`config.mk`:
```
export PLATFORM = ihp-sg13g2
export DESIGN_NAME = paddsub_accum_flat
export DESIGN_NICKNAME = d
export VERILOG_FILES = /design/src/rtl/paddsub_accum_if.sv /design/src/rtl/paddsub_accum.sv /design/src/flat_wrapper.sv
export SDC_FILE = /design/constraint.sdc
export NUM_CORES = 1
export LEC_CHECK = 0
export BUFFER_PORTS_ARGS = -buffer_cell sg13g2_buf_1
export CAP_MARGIN = 0
export CELL_PAD_IN_SITES_DETAIL_PLACEMENT = 1
export CELL_PAD_IN_SITES_GLOBAL_PLACEMENT = 1
export CORE_MARGIN = 17
export CORE_UTILIZATION = 43
export DETAILED_ROUTE_END_ITERATION = 10
export GPL_ROUTABILITY_DRIVEN = 0
export GPL_TIMING_DRIVEN = 0
export PLACE_DENSITY_LB_ADDON = 0.1
export RECOVER_POWER = 100
export REMOVE_ABC_BUFFERS = 1
export SYNTH_ARGS = -nofsm -noshare
export SYNTH_HDL_FRONTEND = slang
export SYNTH_SLANG_ARGS = --single-unit
```
`constraint.sdc`:
```
create_clock -name clk -period 1.89 [get_ports clk]
set_clock_uncertainty 0.05 [all_clocks]
set_input_delay 0.2835 -clock clk [delete_from_list [all_inputs] [get_ports clk]]
set_output_delay 0.2835 -clock clk [all_outputs]
set_load 0.02 [all_outputs]
```
`src/rtl/paddsub_accum_if.sv`:
```
// ---------------------------------------------------------------------------
// paddsub_accum_if
//   Run-control and data handshake bundle for the PADDSUB nibble accumulator.
//
//   Signals (master drives the run, slave is the accumulator):
//     start     run request, sampled by the accumulator only while idle
//     len       number of words in the run, captured with start
//     init      initial accumulator value, captured with start
//     in_valid  in_data carries a word
//     in_data   16-bit word to fold into the accumulator
//     in_ready  accumulator takes a word this cycle
//     busy      run in progress
//     done      one-cycle pulse, result/sat_flags are final
//     result    accumulator register
//     sat_flags sticky per-lane saturation flags (bit i = lane i)
// ---------------------------------------------------------------------------
interface paddsub_accum_if #(
    parameter int LEN_W = 4
) ();
    logic             start;
    logic [LEN_W-1:0] len;
    logic [15:0]      init;
    logic             in_valid;
    logic [15:0]      in_data;
    logic             in_ready;
    logic             busy;
    logic             done;
    logic [15:0]      result;
    logic [3:0]       sat_flags;

    modport master (
        output start,
        output len,
        output init,
        output in_valid,
        output in_data,
        input  in_ready,
        input  busy,
        input  done,
        input  result,
        input  sat_flags
    );

    modport slave (
        input  start,
        input  len,
        input  init,
        input  in_valid,
        input  in_data,
        output in_ready,
        output busy,
        output done,
        output result,
        output sat_flags
    );
endinterface

```
`src/rtl/paddsub_accum.sv`:
```
// ---------------------------------------------------------------------------
// paddsub_accum
//   Multi-beat saturating nibble accumulator. Loads a 16-bit initial value,
//   then folds len words into it with a lane-wise (4 x 4-bit) saturating
//   two's-complement add, recording sticky per-lane saturation events.
//
//   Ports:
//     clk    system clock, rising edge
//     rst_n  asynchronous active-low reset
//     bus    paddsub_accum_if.slave (start/len/init, in_valid/in_data,
//            in_ready, busy, done, result, sat_flags)
//
//   state | meaning
//   ------+----------------------------------------------------------
//   IDLE  | waiting for start; result/sat_flags hold the last run
//   ACC   | accepting words, one per in_valid cycle, until cnt hits 1
//   DONE  | one-cycle done pulse, then back to IDLE
// ---------------------------------------------------------------------------
module paddsub_accum #(
    parameter int LEN_W = 4
) (
    input  logic              clk,
    input  logic              rst_n,
    paddsub_accum_if.slave    bus
);

    typedef enum logic [1:0] {
        ST_IDLE = 2'd0,
        ST_ACC  = 2'd1,
        ST_DONE = 2'd2
    } state_t;

    state_t           state_q, state_d;
    logic [15:0]      acc_q, acc_d;
    logic [LEN_W-1:0] cnt_q, cnt_d;
    logic [3:0]       sat_q, sat_d;

    logic [15:0]      sum_w;
    logic [3:0]       ovf_w;

    // Lane adder: four independent 4-bit saturating adds, no carry between
    // lanes. Overflow is only possible when both operands share a sign and
    // the raw sum's sign differs from it.
    for (genvar g = 0; g < 4; g++) begin : g_lane
        logic [3:0] a_w, b_w, raw_w;
        logic       pos_ovf_w, neg_ovf_w;

        assign a_w       = acc_q[4*g +: 4];
        assign b_w       = bus.in_data[4*g +: 4];
        assign raw_w     = a_w + b_w;
        assign pos_ovf_w = ~a_w[3] & ~b_w[3] &  raw_w[3];
        assign neg_ovf_w =  a_w[3] &  b_w[3] & ~raw_w[3];

        assign sum_w[4*g +: 4] = pos_ovf_w ? 4'h7 :
                                 neg_ovf_w ? 4'h8 : raw_w;
        assign ovf_w[g]        = pos_ovf_w | neg_ovf_w;
    end

    always_ff @(posedge clk or negedge rst_n) begin
        if (!rst_n) begin
            state_q <= ST_IDLE;
            acc_q   <= '0;
            cnt_q   <= '0;
            sat_q   <= '0;
        end else begin
            state_q <= state_d;
            acc_q   <= acc_d;
            cnt_q   <= cnt_d;
            sat_q   <= sat_d;
        end
    end

    always_comb begin
        state_d = state_q;
        acc_d   = acc_q;
        cnt_d   = cnt_q;
        sat_d   = sat_q;

        unique case (state_q)
            ST_IDLE: begin
                if (bus.start) begin
                    acc_d   = bus.init;
                    cnt_d   = bus.len;
                    sat_d   = '0;
                    state_d = (bus.len == '0) ? ST_DONE : ST_ACC;
                end
            end
            ST_ACC: begin
                // in_ready is constant 1 here, so a beat is just in_valid.
                if (bus.in_valid) begin
                    acc_d = sum_w;
                    sat_d = sat_q | ovf_w;
                    cnt_d = cnt_q - 1'b1;
                    if (cnt_q == LEN_W'(1)) begin
                        state_d = ST_DONE;
                    end
                end
            end
            ST_DONE: begin
                state_d = ST_IDLE;
            end
            default: begin
                state_d = ST_IDLE;
            end
        endcase
    end

    // Moore outputs, decoded from the state register only.
    assign bus.in_ready  = (state_q == ST_ACC);
    assign bus.busy      = (state_q == ST_ACC) || (state_q == ST_DONE);
    assign bus.done      = (state_q == ST_DONE);
    assign bus.result    = acc_q;
    assign bus.sat_flags = sat_q;

endmodule

```
`src/flat_wrapper.sv`:
```
// flat-port wrapper written by rule: the top's interface ports become plain ports
module paddsub_accum_flat 
#(
    parameter int LEN_W = 4
)
  (clk, rst_n, bus_start, bus_len, bus_init, bus_in_valid, bus_in_data, bus_in_ready, bus_busy, bus_done, bus_result, bus_sat_flags);
  paddsub_accum_if #(.LEN_W(LEN_W)) bus_i ();
  input  logic clk;
  input  logic rst_n;
  input wire logic [$bits(bus_i.start)-1:0] bus_start;
  input wire logic [$bits(bus_i.len)-1:0] bus_len;
  input wire logic [$bits(bus_i.init)-1:0] bus_init;
  input wire logic [$bits(bus_i.in_valid)-1:0] bus_in_valid;
  input wire logic [$bits(bus_i.in_data)-1:0] bus_in_data;
  output wire logic [$bits(bus_i.in_ready)-1:0] bus_in_ready;
  output wire logic [$bits(bus_i.busy)-1:0] bus_busy;
  output wire logic [$bits(bus_i.done)-1:0] bus_done;
  output wire logic [$bits(bus_i.result)-1:0] bus_result;
  output wire logic [$bits(bus_i.sat_flags)-1:0] bus_sat_flags;
  assign bus_i.start = bus_start;
  assign bus_i.len = bus_len;
  assign bus_i.init = bus_init;
  assign bus_i.in_valid = bus_in_valid;
  assign bus_i.in_data = bus_in_data;
  assign bus_in_ready = bus_i.in_ready;
  assign bus_busy = bus_i.busy;
  assign bus_done = bus_i.done;
  assign bus_result = bus_i.result;
  assign bus_sat_flags = bus_i.sat_flags;
  paddsub_accum #(.LEN_W(LEN_W)) u_core (.clk(clk), .rst_n(rst_n), .bus(bus_i));
endmodule
```
# After elaboration in Yosys (flattened, before gate mapping)

Cells that the tools add are included.
W data, S select, Z words.

Add/subtract/negate cells: 5
Equal/unequal tests: 6
Muxes and demuxes: 22
Bitwise logic cells: 33
Reductions and logical operators: 6

Operators by type and width:

| cell                  | count |
|---|---|
| $mux W4               | 12 |
| $mux W16              | 2 |
| $pmux W16 S2          | 1 |
| $add A4 B4 Y4         | 4 |
| $and A1 B1 Y1         | 16 |
| $pmux W4 S2           | 2 |
| $not A1 Y1            | 12 |
| $mux W2               | 4 |
| $reduce_and A3 Y1     | 2 |
| $eq A4 B1 Y1 const B  | 1 |
| $logic_not A4 Y1      | 1 |
| $ne A2 B2 Y1 const B  | 2 |
| $or A1 B1 Y1          | 4 |
| $or A4 B4 Y4          | 1 |
| $pmux W2 S2           | 1 |
| $sub A4 B1 Y4 const B | 1 |
| $eq A2 B1 Y1 const B  | 1 |
| $eq A2 B2 Y1 const B  | 1 |
| $logic_not A2 Y1      | 1 |
| $ne A2 B1 Y1 const B  | 1 |
| $reduce_bool A2 Y1    | 1 |
| $logic_or A1 B1 Y1    | 1 |

Register bits after elaboration: 26
Bits of input ports: 40
Word-level logic and storage cells: 76

# Logic depth before layout (Yosys ltp)

Gate-level depths: netlist of run 1.

Depth after elaboration: 7
Gate-level depth with buffers: 7

# Least setup slack after synthesis of run 1

No wires, ideal clock.

Kind: input to register
From: input port bus_in_valid
To: register u_core.acc_q[12] (netlist: u_core.bus.result[12])
Library setup time: 0.127 ns
Arrival: 0.964 ns
Required time: 1.713 ns
Slack: 0.749 ns
Stages on the path: 7
Cell sequence: nand2_1 > a21o_1 > buf_4 > nor2_2 > nand2_2 > o21ai_1 > a22oi_1

Word-level cells in the longest chain between the ends: 2

RTL lines:

| element                     | RTL line            | source |
|---|---|---|
| from (decl)                 | flat_wrapper.sv:13  | `input wire logic [$bits(bus_i.in_valid)-1:0] bus_in_valid;` |
| $ne A2 B2 Y1 (no line)      | --                  |  |
| $reduce_and A3 Y1 (no line) | --                  |  |
| to (signal assigned)        | paddsub_accum.sv:62 | `acc_q <= '0;` |
| to (signal assigned)        | paddsub_accum.sv:67 | `acc_q <= acc_d;` |
| to (decl)                   | paddsub_accum.sv:34 | `logic [15:0] acc_q, acc_d;` |

No other way between the ends.
A chain may end at the register's enable or synchronous reset.

# Worst setup path after layout of run 1

From: register u_core.state_q[0]
To: register u_core.acc_q[11] (netlist: u_core.bus.result[11])

Word-level cells in the longest chain between the ends: 3
Elaborated cells between the ends (all ways): 7
Classes of those cells: eq/ne: 3; mux: 1; reduce/logical: 3

RTL lines:

| element                                                      | RTL line            | source |
|---|---|---|
| from (decl)                                                  | paddsub_accum.sv:33 | `state_t state_q, state_d;` |
| from (signal assigned)                                       | paddsub_accum.sv:66 | `state_q <= state_d;` |
| $eq A2 B1 Y1 or $logic_not A2 Y1 (tied branches)             | paddsub_accum.sv:79 | `unique case (state_q)` |
| $ne A2 B2 Y1 (no line) or $reduce_bool A2 Y1 (tied branches) | --                  |  |
| $reduce_and A3 Y1 (no line)                                  | --                  |  |

Parallel ways exist; a longest one is shown, timed or not.

==> metrics.md, run 1 <==
| Metric | Value |
|---|---|
| Status | completed |
| H-tree Lvls | 2 |
| Max-slew violation count | 0 |
| Global route overflow | 0 |
| Die area | 15200 sq um |
| Crit share post-route | 91.3% |
| Synth Cell Area | between 3000 and 4000 sq um |
| Fin area | 4040 sq um |
| DRT iter0 DRCs | 90 |
| Class of the worst hold path | input pin to register |
| Overall global routing resource usage | 7.94% |
| Worst path bufs/invs | 4 |
| Starting Density | about 44% |
| Worst setup SP type | register |
| # DRC | 0 |
| Top delay family on crit path | buffers and inverters |
| Synth Flop Type | dfrbpq_1 |
| Levels on crit path | 9 |
| Pin count of the biggest net entering global routing | 9 |
| Ratio of cells with drive above 1 in the final layout | 3.01% |
| Arrival @ worst endpoint | 1.77 ns |
| Worst slew margin | between 80% and 90% |
| Max cap viols | 0 |
| Initial antenna violation count | 0 |
| Tap Cells | 0 |
| Reg2Reg Depth | 9 |
| RR Endpoint | u_core.bus.result[11]$_DFFE_PN0P_ |
| Chip height | 123 microns |
| Post-Synthesis Cells | around 250 |
| Root buffer cell | buf_4 |
| Sequential area share after synthesis | 37.1% |
| Drt pass-1 iters | 4 |
| Crit-path slowest cell | buf_1 |
| Final setup fails | 0 |
| WS Path Type | register to register |
| Cell Chain, Critical Path | buf_1 -> buf_2 -> nand2b_2 -> a21oi_1 -> buf_1 -> buf_1 -> a21oi_1 -> o21ai_1 -> a21o_1 |
| Most used cell, CP | buf_1 |
| TritonCTS clock tree | built |
| Clock Tree Buf Depth | 2 |
| Max IR drop VDD | 8.02 mV |
| IO Count | 63 |
| Post-Place Cell Area | 3960 sq um |
| Reg2reg setup slack | 0.16 ns |
| Crit path from | u_core.state_q[0]$_DFFE_PN0P_ |
| Routed vias | 2036 |
| Num CTS Buffers | 5 |
| First-pass GRT wire length | approximately 14 mm |
| Leak | 209 nW |
| Max-fanout violation count | 0 |
| Antenna Nets Post-Route | 0 |
| Syn Area/Cell | 13.7 sq um |
| Post-CTS setup buffers | 0 |
| Final hold vios | 0 |
| RSZ-0062 raised after global routing | no |
| Worst EP required | 1.93 ns |
| Area growth from synthesis to layout | 17.8% |
| Max Clk Rate | just under 600 MHz |
| WL final | 8.61 mm |
| Leading area contributor after synthesis | dfrbpq_1 |
| Clock latency on the worst-skew pair | 0.20 ns |
| Die width | 123 microns |
| Vias in the first global route | 2229 |
| Final TNS setup | 0 ns |
| CP max FO | 8 |
| Routed vias/inst | slightly above 6 |
| Clock sinks | 26 |
| Fin nets | 372 |
| Cts hold-fix bufs | 0 |
| Seq cells post-synth | 26 |
| Row cnt | 23 |
| DP Wirelength | 6.97 mm |
| Reg-to-Reg Start | u_core.state_q[0]$_DFFE_PN0P_ |
| Crit path largest cell delay | between 0.2 and 0.25 ns |
| Number of port buffers | 62 |
| Wire length per cell | 25.9 microns |
| Synth unique cells | 29 |
| Period minus WS final | roughly 1.7 ns |
| Crit path capture | u_core.bus.result[11]$_DFFE_PN0P_ |
| Reg clk slew, reported paths | 0.05 ns |
| Std-Cell Core Area | 7720 sq um |
| Synth Warn # | 1 |
| P per Cell Area | a little under 800 nW/um^2 |
| Largest cells by area after synthesis | dfrbpq_1, o21ai_1, nand2_1, a22oi_1, nor2_1 |
| N_diodes | 0 |
| Synth top area share | 37.1% |
| Crit. End Element | register |
| Tightest Pin Transition | 0.254 ns |
-- sequential cells by signal, indices dropped and copies added, names as in the netlist --
name	cells
u_core.bus.result	16
u_core.bus.sat_flags	4
u_core.cnt_q	4
u_core.state_q	2
-- synthesized netlist by cell type (6+ instances only) --
cell type and instances:
dfrbpq_1 26, a221oi_1 8, xnor2_1 9, nand2_1 39, a21oi_1 14, xor2_1 8, o21ai_1 40, a22oi_1 17
buf_1 6, a21o_1 8, nor3_1 6, nor2_1 24, inv_1 9, or2_1 6
-- cells by family (layout without fill, tap and decap cells) --
| logic type | Yosys count | in the layout | share of synthesized area, % |
|---|---|---|---|
| XOR/XNOR | 17 | 17 | 7.19 |
| AND/OR/NAND/NOR | 102 | 102 | 25.1 |
| multiplexers | 2 | 2 | 1.06 |
| AO/OA/AOI/OAI | 88 | 88 | 26.4 |
| flip-flops | 26 | 26 | 37.1 |
| buffers and inverters | 16 | 97 | 3.12 |
-- final cells by class --
cell class              instances  area, sq um
inverters                       9         49.0
multi-input cells             209         2040
clock buffers                   5         72.6
repair buffers                 81          599
fillers                       609         3680
flip-flops and latches         26         1270
clock inverters                 2         10.9
-- placed cells by master, fill, tap and decap left out, types with 5 or more instances in the layout --
cell and n:
a21o_1 8, a21oi_1 15, a221oi_1 8, a22oi_1 17, buf_1 78, buf_4 6, dfrbpq_1 26, inv_1 11
nand2_1 41, nand3_1 5, nor2_1 24, nor3_1 6, o21ai_1 40, or2_1 6, or3_1 5, xnor2_1 9
xor2_1 8
-- worst min path at each step --
stage                                              from                                  end  slack (ns)  cells past startpoint
CTS                                         bus_init[3]     u_core.bus.result[3]$_DFFE_PN0P_        0.23                      3
finish                                      bus_init[3]     u_core.bus.result[3]$_DFFE_PN0P_        0.23                      3
global placement    u_core.bus.sat_flags[2]$_DFFE_PN0P_  u_core.bus.sat_flags[2]$_DFFE_PN0P_        0.23                      2
global route                                bus_init[7]     u_core.bus.result[7]$_DFFE_PN0P_        0.24                      3
floorplan                 u_core.state_q[1]$_DFFE_PN0P_        u_core.state_q[1]$_DFFE_PN0P_        0.25                      1
detailed placement  u_core.bus.sat_flags[2]$_DFFE_PN0P_  u_core.bus.sat_flags[2]$_DFFE_PN0P_        0.22                      2
-- per-layer routing --
| layer | global-route usage (%) | up-vias | wire length, microns |
|---|---|---|---|
| Metal1 | - | 1081 | - |
| Metal5 | 0 | - | 0 |
| Metal3 | 12.9 | 18 | 4000 |
| Metal4 | 0 | 0 | 103 |
| Metal2 | 19.7 | 937 | 4500 |
-- tightest hold or removal path, cell delays in order --
cell,delay (ns)
buf_1,0.06
a22oi_1,0.06
o21ai_1,0.05
-- report_power, final --
part / switching (mW) / internal (mW) / total [mW]
sequential: 0.209 / 1.14 / 1.35
clock: 0.132 / 0.101 / 0.233
combinational: 0.947 / 0.598 / 1.55
total: 1.29 / 1.84 / 3.12
-- per-stage QoR --
stage	cells	setup WS, ns	util [%]	total power, mW	hold slack (ns)
3_5_place_dp	325	-0.0705	51.3	2.91	0.224
2_1_floorplan	244	0.437	-	2.36	0.248
3_3_place_gp	306	-0.123	49.5	2.79	0.231
4_1_cts	332	0.0667	52.4	3.15	0.230
6_report	332	0.164	52.4	3.12	0.233
5_1_grt	332	0.0221	52.4	3.38	0.236
-- what timing repair did --
action / 4_1_cts / 5_1_grt
endpoints found under the hold margin: 0 / 0
resized for setup: 2 / 2
setup endpoints to repair: 3 / 3
Note: power is estimated with default switching activity, not from simulation.
==> inputs of run 2 (changes only) <==
==> constraint.sdc (replaced) <==
create_clock -name clk -period 2 [get_ports clk]
set_clock_uncertainty 0.05 [all_clocks]
set_input_delay 0.3 -clock clk [delete_from_list [all_inputs] [get_ports clk]]
set_output_delay 0.3 -clock clk [all_outputs]
set_load 0.02 [all_outputs]
==> metrics.md, run 2 (synthesis gave the netlist of run 1 again) <==
| Metric | Value |
|---|---|
| Max-fanout violation count | 0 (unchanged) |
| Final setup fails | 0 (unchanged) |
| Hold Crit Depth | 2 (-1) |
| Crit share post-route | 88.2% (-3.1 points) |
| Initial antenna violation count | 0 (unchanged) |
| Period minus WS final | 1.76 ns (+0.0377 ns) |
| Chip height | 123 microns (unchanged) |
| Final core occ | 52.3% (-0.094 points) |
| Clock latency on the worst-skew pair | 0.20 ns (about the same) |
| Leak | 209 nW (about the same) |
| Reg2Reg Depth | 11 (+2) |
| Num CTS Buffers | 5 (unchanged) |
| RSZ-0062 raised after global routing | no |
| IO Count | 63 (unchanged) |
| Routed wire length on Metal3 | 3.98 mm (-0.50%) |
| Std-Cell Core Area | 7720 sq um (unchanged) |
| N_diodes | 0 (unchanged) |
| Worst EP required | 2.03 ns (+0.10 ns) |
| Status | completed |
| Number of port buffers | 62 (unchanged) |
| Vias in the first global route | 2223 (-0.27%) |
| Crit path largest cell delay | 0.18 ns (-0.06 ns) |
| Crit-path slowest cell | dfrbpq_1 |
| Worst setup SP type | register |
| DP Wirelength | 6.97 mm (unchanged) |
| Crit. End Element | register |
| Reg2reg setup slack | 0.24 ns (+0.07 ns) |
| Final WS setup | 0.236 ns (+0.0723 ns) |
| Post-CTS setup buffers | 0 (unchanged) |
| Max Clk Rate | 567 MHz (-2.1%) |
| Root buffer cell | buf_4 |
| Routed length on Metal4 | 191 microns (+85%) |
| DRT Metal2 WL | 4.44 mm (-1.4%) |
| Max-slew violation count | 0 (unchanged) |
| Routed vias/inst | 6.15 (+0.34%) |
| Drt pass-1 iters | 4 (unchanged) |
| Clock sinks | 26 (unchanged) |
| Placed cell count | 325 (unchanged) |
| Final cell count without fillers | 332 (unchanged) |
| Tap Cells | 0 (unchanged) |
| Max cap viols | 0 (unchanged) |
| HP Start | u_core.bus.sat_flags[2]$_DFFE_PN0P_ |
| Worst slew margin | 89.5% (-0.36 points) |
| WL final | 8.61 mm (about the same) |
| Final TNS setup | 0 ns (unchanged) |
| Most used cell, CP | buf_1 |
| Pin count of the biggest net entering global routing | 9 (unchanged) |
| Arrival @ worst endpoint | 1.79 ns (+0.02 ns) |
| Leading cell types in the layout, fill and taps excluded | buf_1, nand2_1, o21ai_1 |
| DRT iter0 DRCs | 94 (+4.4%) |
| Die area | 15200 sq um (unchanged) |
| Max IR drop VDD | 7.58 mV (-5.6%) |
| Row cnt | 23 (unchanged) |
| Wire length per cell | 25.9 microns (about the same) |
| Tightest Pin Transition | 0.263 ns (+0.00911 ns) |
| Final hold vios | 0 (unchanged) |
| Antenna Nets Post-Route | 0 (unchanged) |
| DR top layer | Metal4 |
| CP max FO | 8 (unchanged) |
| Place WS | 0.0395 ns (+0.110 ns) |
| Die width | 123 microns (unchanged) |
| Clock Tree Buf Depth | 2 (unchanged) |
| Area growth from synthesis to layout | 17.6% |
| Cell Chain, Critical Path | buf_1 -> buf_2 -> nand2b_2 -> a21o_1 -> buf_1 -> buf_1 -> nor2_2 -> buf_2 -> nand2_1 -> nor2_1 -> a221oi_1 |
| WS Path Type | register to register |
| Most common cell after layout, fill and taps aside | buf_1 |
| Reg clk slew, reported paths | 0.05 ns (about the same) |
| TritonCTS clock tree | built |
| Largest register FFs | 16 (unchanged) |
| Overall global routing resource usage | 7.93% (about the same) |
| Class of the worst hold path | register to register |
| Final total power | 2.94 mW (-5.9%) |
| Fin nets | 372 (unchanged) |
| RR Endpoint | u_core.bus.result[10]$_DFFE_PN0P_ |
| Hold EP | u_core.bus.sat_flags[2]$_DFFE_PN0P_ |
| H-tree Lvls | 2 (unchanged) |
| Reg-to-Reg Start | u_core.state_q[0]$_DFFE_PN0P_ |
| Ratio of cells with drive above 1 in the final layout | 2.71% (-0.30 points) |
| P per Cell Area | 728 nW/um^2 (-5.7%) |
| First-pass GRT wire length | 14.0 mm (about the same) |
| Routed vias | 2043 (+0.34%) |
| Global route overflow | 0 (unchanged) |
| Starting Density | 44.4% (unchanged) |
| # DRC | 0 (unchanged) |
run 2: cell types whose count changed in the layout (fill, tap and decap cells not counted):
cell,before,now
buf_1,78,79
buf_4,6,5
run 2: layout make-up:
type                    count  area [sq um]
fillers                   610          3690
multi-input cells         209          2040
flip-flops and latches     26          1270
repair buffers             81           591
clock buffers               5          72.6
inverters                   9          49.0
clock inverters             2          10.9
run 2: worst max-delay path by stage:
stage / start / endpoint / slack (ns) / cells past startpoint
2_1_floorplan: u_core.state_q[0]$_DFFE_PN0P_ / u_core.bus.result[12]$_DFFE_PN0P_ / 0.55 / 6
3_3_place_gp: u_core.state_q[0]$_DFFE_PN0P_ / u_core.bus.result[12]$_DFFE_PN0P_ / -0.01 / 6
3_5_place_dp: u_core.state_q[0]$_DFFE_PN0P_ / u_core.bus.result[9]$_DFFE_PN0P_ / 0.04 / 11
4_1_cts: u_core.state_q[0]$_DFFE_PN0P_ / u_core.bus.result[10]$_DFFE_PN0P_ / 0.02 / 11
6_report: u_core.state_q[0]$_DFFE_PN0P_ / u_core.bus.result[10]$_DFFE_PN0P_ / 0.24 / 11
5_1_grt: u_core.state_q[0]$_DFFE_PN0P_ / u_core.bus.result[9]$_DFFE_PN0P_ / 0.08 / 11
run 2: repair_timing:
item,4_1_cts,5_1_grt
setup endpoints to repair,0,3
hold buffers,0,0
resized for setup,0,2
run 2: through the flow:
stage | instance area (sq um) | hold WS [ns]
6_report | 4040 | 0.237
5_1_grt | 4040 | 0.252
4_1_cts | 4040 | 0.239
3_3_place_gp | 3820 | 0.231
3_5_place_dp | 3960 | 0.224
2_1_floorplan | 3370 | 0.248
run 2: critical path: cells and delay by family, from the launching register on:
family / cells / cell delay, ns
simple gates: 4 / 0.50
buf+inv: 5 / 0.76
flops: 1 / 0.18
compound gates: 2 / 0.16
run 2: power breakdown:
group / internal [mW] / total [mW] / switching [mW]
clock network: 0.0958 / 0.221 / 0.125
logic: 0.558 / 1.45 / 0.890
registers: 1.07 / 1.27 / 0.196
total: 1.73 / 2.94 / 1.21
run 2: per-layer routing:
| layer | vias to the layer above | global-route usage (%) |
|---|---|---|
| Metal2 | 939 | 19.8 |
| Metal3 | 25 | 12.8 |
| Metal4 | 0 | 0 |
| Metal5 | - | 0 |
| Metal1 | 1079 | - |
==> inputs of run 3 (changes only) <==
--- a/config.mk
+++ b/config.mk
@@ -14,7 +14,7 @@
 export DETAILED_ROUTE_END_ITERATION = 10
 export GPL_ROUTABILITY_DRIVEN = 0
 export GPL_TIMING_DRIVEN = 0
-export PLACE_DENSITY_LB_ADDON = 0.1
+export PLACE_DENSITY_LB_ADDON = 0.25
 export RECOVER_POWER = 100
 export REMOVE_ABC_BUFFERS = 1
 export SYNTH_ARGS = -nofsm -noshare
==> metrics.md, run 3 (synthesis gave the netlist of run 1 again) <==
| Metric | Value |
|---|---|
| Initial antenna violation count | 0 (unchanged) |
| TritonCTS clock tree | built |
| Wire length per cell | 27.1 microns (+4.4%) |
| DRT Metal2 WL | 4.79 mm (+7.8%) |
| Vias in the first global route | 2217 (-0.27%) |
| Number of port buffers | 62 (unchanged) |
| Pin count of the biggest net entering global routing | 9 (unchanged) |
| Fin area | 4040 sq um (+0.18%) |
| RSZ-0062 raised after global routing | no |
| Tightest Pin Transition | 0.287 ns (+0.0240 ns) |
| # DRC | 0 (unchanged) |
| Max Clk Rate | 546 MHz (-3.7%) |
| Final cell count without fillers | 331 (-0.30%) |
| Arrival @ worst endpoint | 1.86 ns (+0.07 ns) |
| N_diodes | 0 (unchanged) |
| Place WS | -0.171 ns (-0.210 ns) |
| Final hold vios | 0 (unchanged) |
| Worst slew margin | 88.6% (-0.96 points) |
| Overall global routing resource usage | 8.15% (+0.22 points) |
| Metal2 usage | 21.0% (+1.3 points) |
| Largest register FFs | 16 (unchanged) |
| Routed vias/inst | 6.17 (+0.30%) |
| Max IR drop VDD | 5.86 mV (-23%) |
| First-pass GRT wire length | 14.3 mm (+1.8%) |
| Chip height | 123 microns (unchanged) |
| Final core occ | 52.4% (+0.094 points) |
| Final total power | 2.97 mW (+1.0%) |
| Max cap viols | 0 (unchanged) |
| Most common cell after layout, fill and taps aside | buf_1 |
| Drt pass-1 iters | 4 (unchanged) |
| IO Count | 63 (unchanged) |
| Routed wire length on Metal3 | 4.03 mm (+1.3%) |
| Std-Cell Core Area | 7720 sq um (unchanged) |
| Leak | 209 nW (+0.34%) |
| Row cnt | 23 (unchanged) |
| WS Path Type | register to register |
| Routed length on Metal4 | 141 microns (-26%) |
| Metal4 Use GR | 0% (unchanged) |
| Num CTS Buffers | 5 (unchanged) |
| Root buffer cell | buf_4 |
| CP max FO | 8 (unchanged) |
| Crit. End Element | register |
| Tap Cells | 0 (unchanged) |
| Global route overflow | 0 (unchanged) |
| DRT iter0 DRCs | 114 (+21%) |
| Hold WS | 0.244 ns (+0.00687 ns) |
| Clock Tree Buf Depth | 2 (unchanged) |
| Status | completed |
| Die width | 123 microns (unchanged) |
| Worst setup SP type | register |
| Worst EP required | 2.02 ns (about the same) |
| Fin nets | 371 (-0.27%) |
| Final TNS setup | 0 ns (unchanged) |
| GRT busiest layer | Metal2 |
| Final WS setup | 0.168 ns (-0.0676 ns) |
| Post-Place Cell Area | 3950 sq um (-0.18%) |
| Die area | 15200 sq um (unchanged) |
| Class of the worst hold path | register to register |
| Starting Density | 44.4% (unchanged) |
| Leading cell types in the layout, fill and taps excluded | buf_1, nand2_1, o21ai_1 |
| Period minus WS final | 1.83 ns (+0.0676 ns) |
| Routed vias | 2043 (unchanged) |
| WL final | 8.96 mm (+4.1%) |
| Placed cell count | 324 (-0.31%) |
| Clock sinks | 26 (unchanged) |
| P per Cell Area | 735 nW/um^2 (+0.86%) |
| Ratio of cells with drive above 1 in the final layout | 3.63% (+0.91 points) |
| H-tree Lvls | 2 (unchanged) |
| Max-slew violation count | 0 (unchanged) |
| Antenna Nets Post-Route | 0 (unchanged) |
| Post-CTS setup buffers | 0 (unchanged) |
| Metal3 Track Usage GR | 12.6% (-0.18 points) |
| Max-fanout violation count | 0 (unchanged) |
| Area growth from synthesis to layout | 17.8% |
| Crit share post-route | 91.6% (+3.4 points) |
| Reg clk slew, reported paths | 0.06 ns (about the same) |
| DP Wirelength | 7.06 mm (+1.4%) |
| Final setup fails | 0 (unchanged) |
| Clock latency on the worst-skew pair | 0.20 ns (about the same) |
run 3: worst max-delay path: stages, from the launching register on:
cell,delay (ns)
dfrbpq_1,0.22
buf_2,0.16
buf_2,0.16
nand2_1,0.13
a21o_1,0.14
buf_1,0.15
buf_2,0.17
nor2_2,0.11
buf_4,0.16
nand2_1,0.12
nor2_1,0.10
a221oi_1,0.05
run 3: worst paths after layout:
path                                                      from                                  end  slack (ns)  cells after the start
min reg2reg                u_core.bus.sat_flags[3]$_DFFE_PN0P_  u_core.bus.sat_flags[3]$_DFFE_PN0P_        0.24                      2
min                        u_core.bus.sat_flags[3]$_DFFE_PN0P_  u_core.bus.sat_flags[3]$_DFFE_PN0P_        0.24                      2
max                              u_core.state_q[0]$_DFFE_PN0P_    u_core.bus.result[10]$_DFFE_PN0P_        0.17                     11
max in group asynchronous                                rst_n     u_core.bus.result[5]$_DFFE_PN0P_        1.19                      3
max reg2reg                      u_core.state_q[0]$_DFFE_PN0P_    u_core.bus.result[10]$_DFFE_PN0P_        0.17                     11
min in group asynchronous                                rst_n     u_core.bus.result[8]$_DFFE_PN0P_        0.51                      3
run 3: repair_timing:
| action | CTS | global route |
|---|---|---|
| hold buffers | 0 | 0 |
| gates resized for setup | 3 | 2 |
| setup endpoints to repair | 4 | 3 |
run 3: power by group:
| part | switching, mW | internal, mW |
|---|---|---|
| Combinational | 0.907 | 0.566 |
| Sequential | 0.203 | 1.07 |
| Clock | 0.123 | 0.0959 |
| Total | 1.23 | 1.74 |
run 3: metal layers:
layer / up-vias / part of all wire (%)
Metal5: - / 0
Metal2: 941 / 53
Metal4: 0 / 1.6
Metal3: 24 / 45
Metal1: 1078 / -
run 3: final cells by class:
type                    count  area, sq um
flip-flops and latches     26         1270
repair buffers             80          593
inverters                   9         49.0
fillers                   595         3680
clock buffers               5         72.6
multi-input cells         209         2040
clock inverters             2         10.9
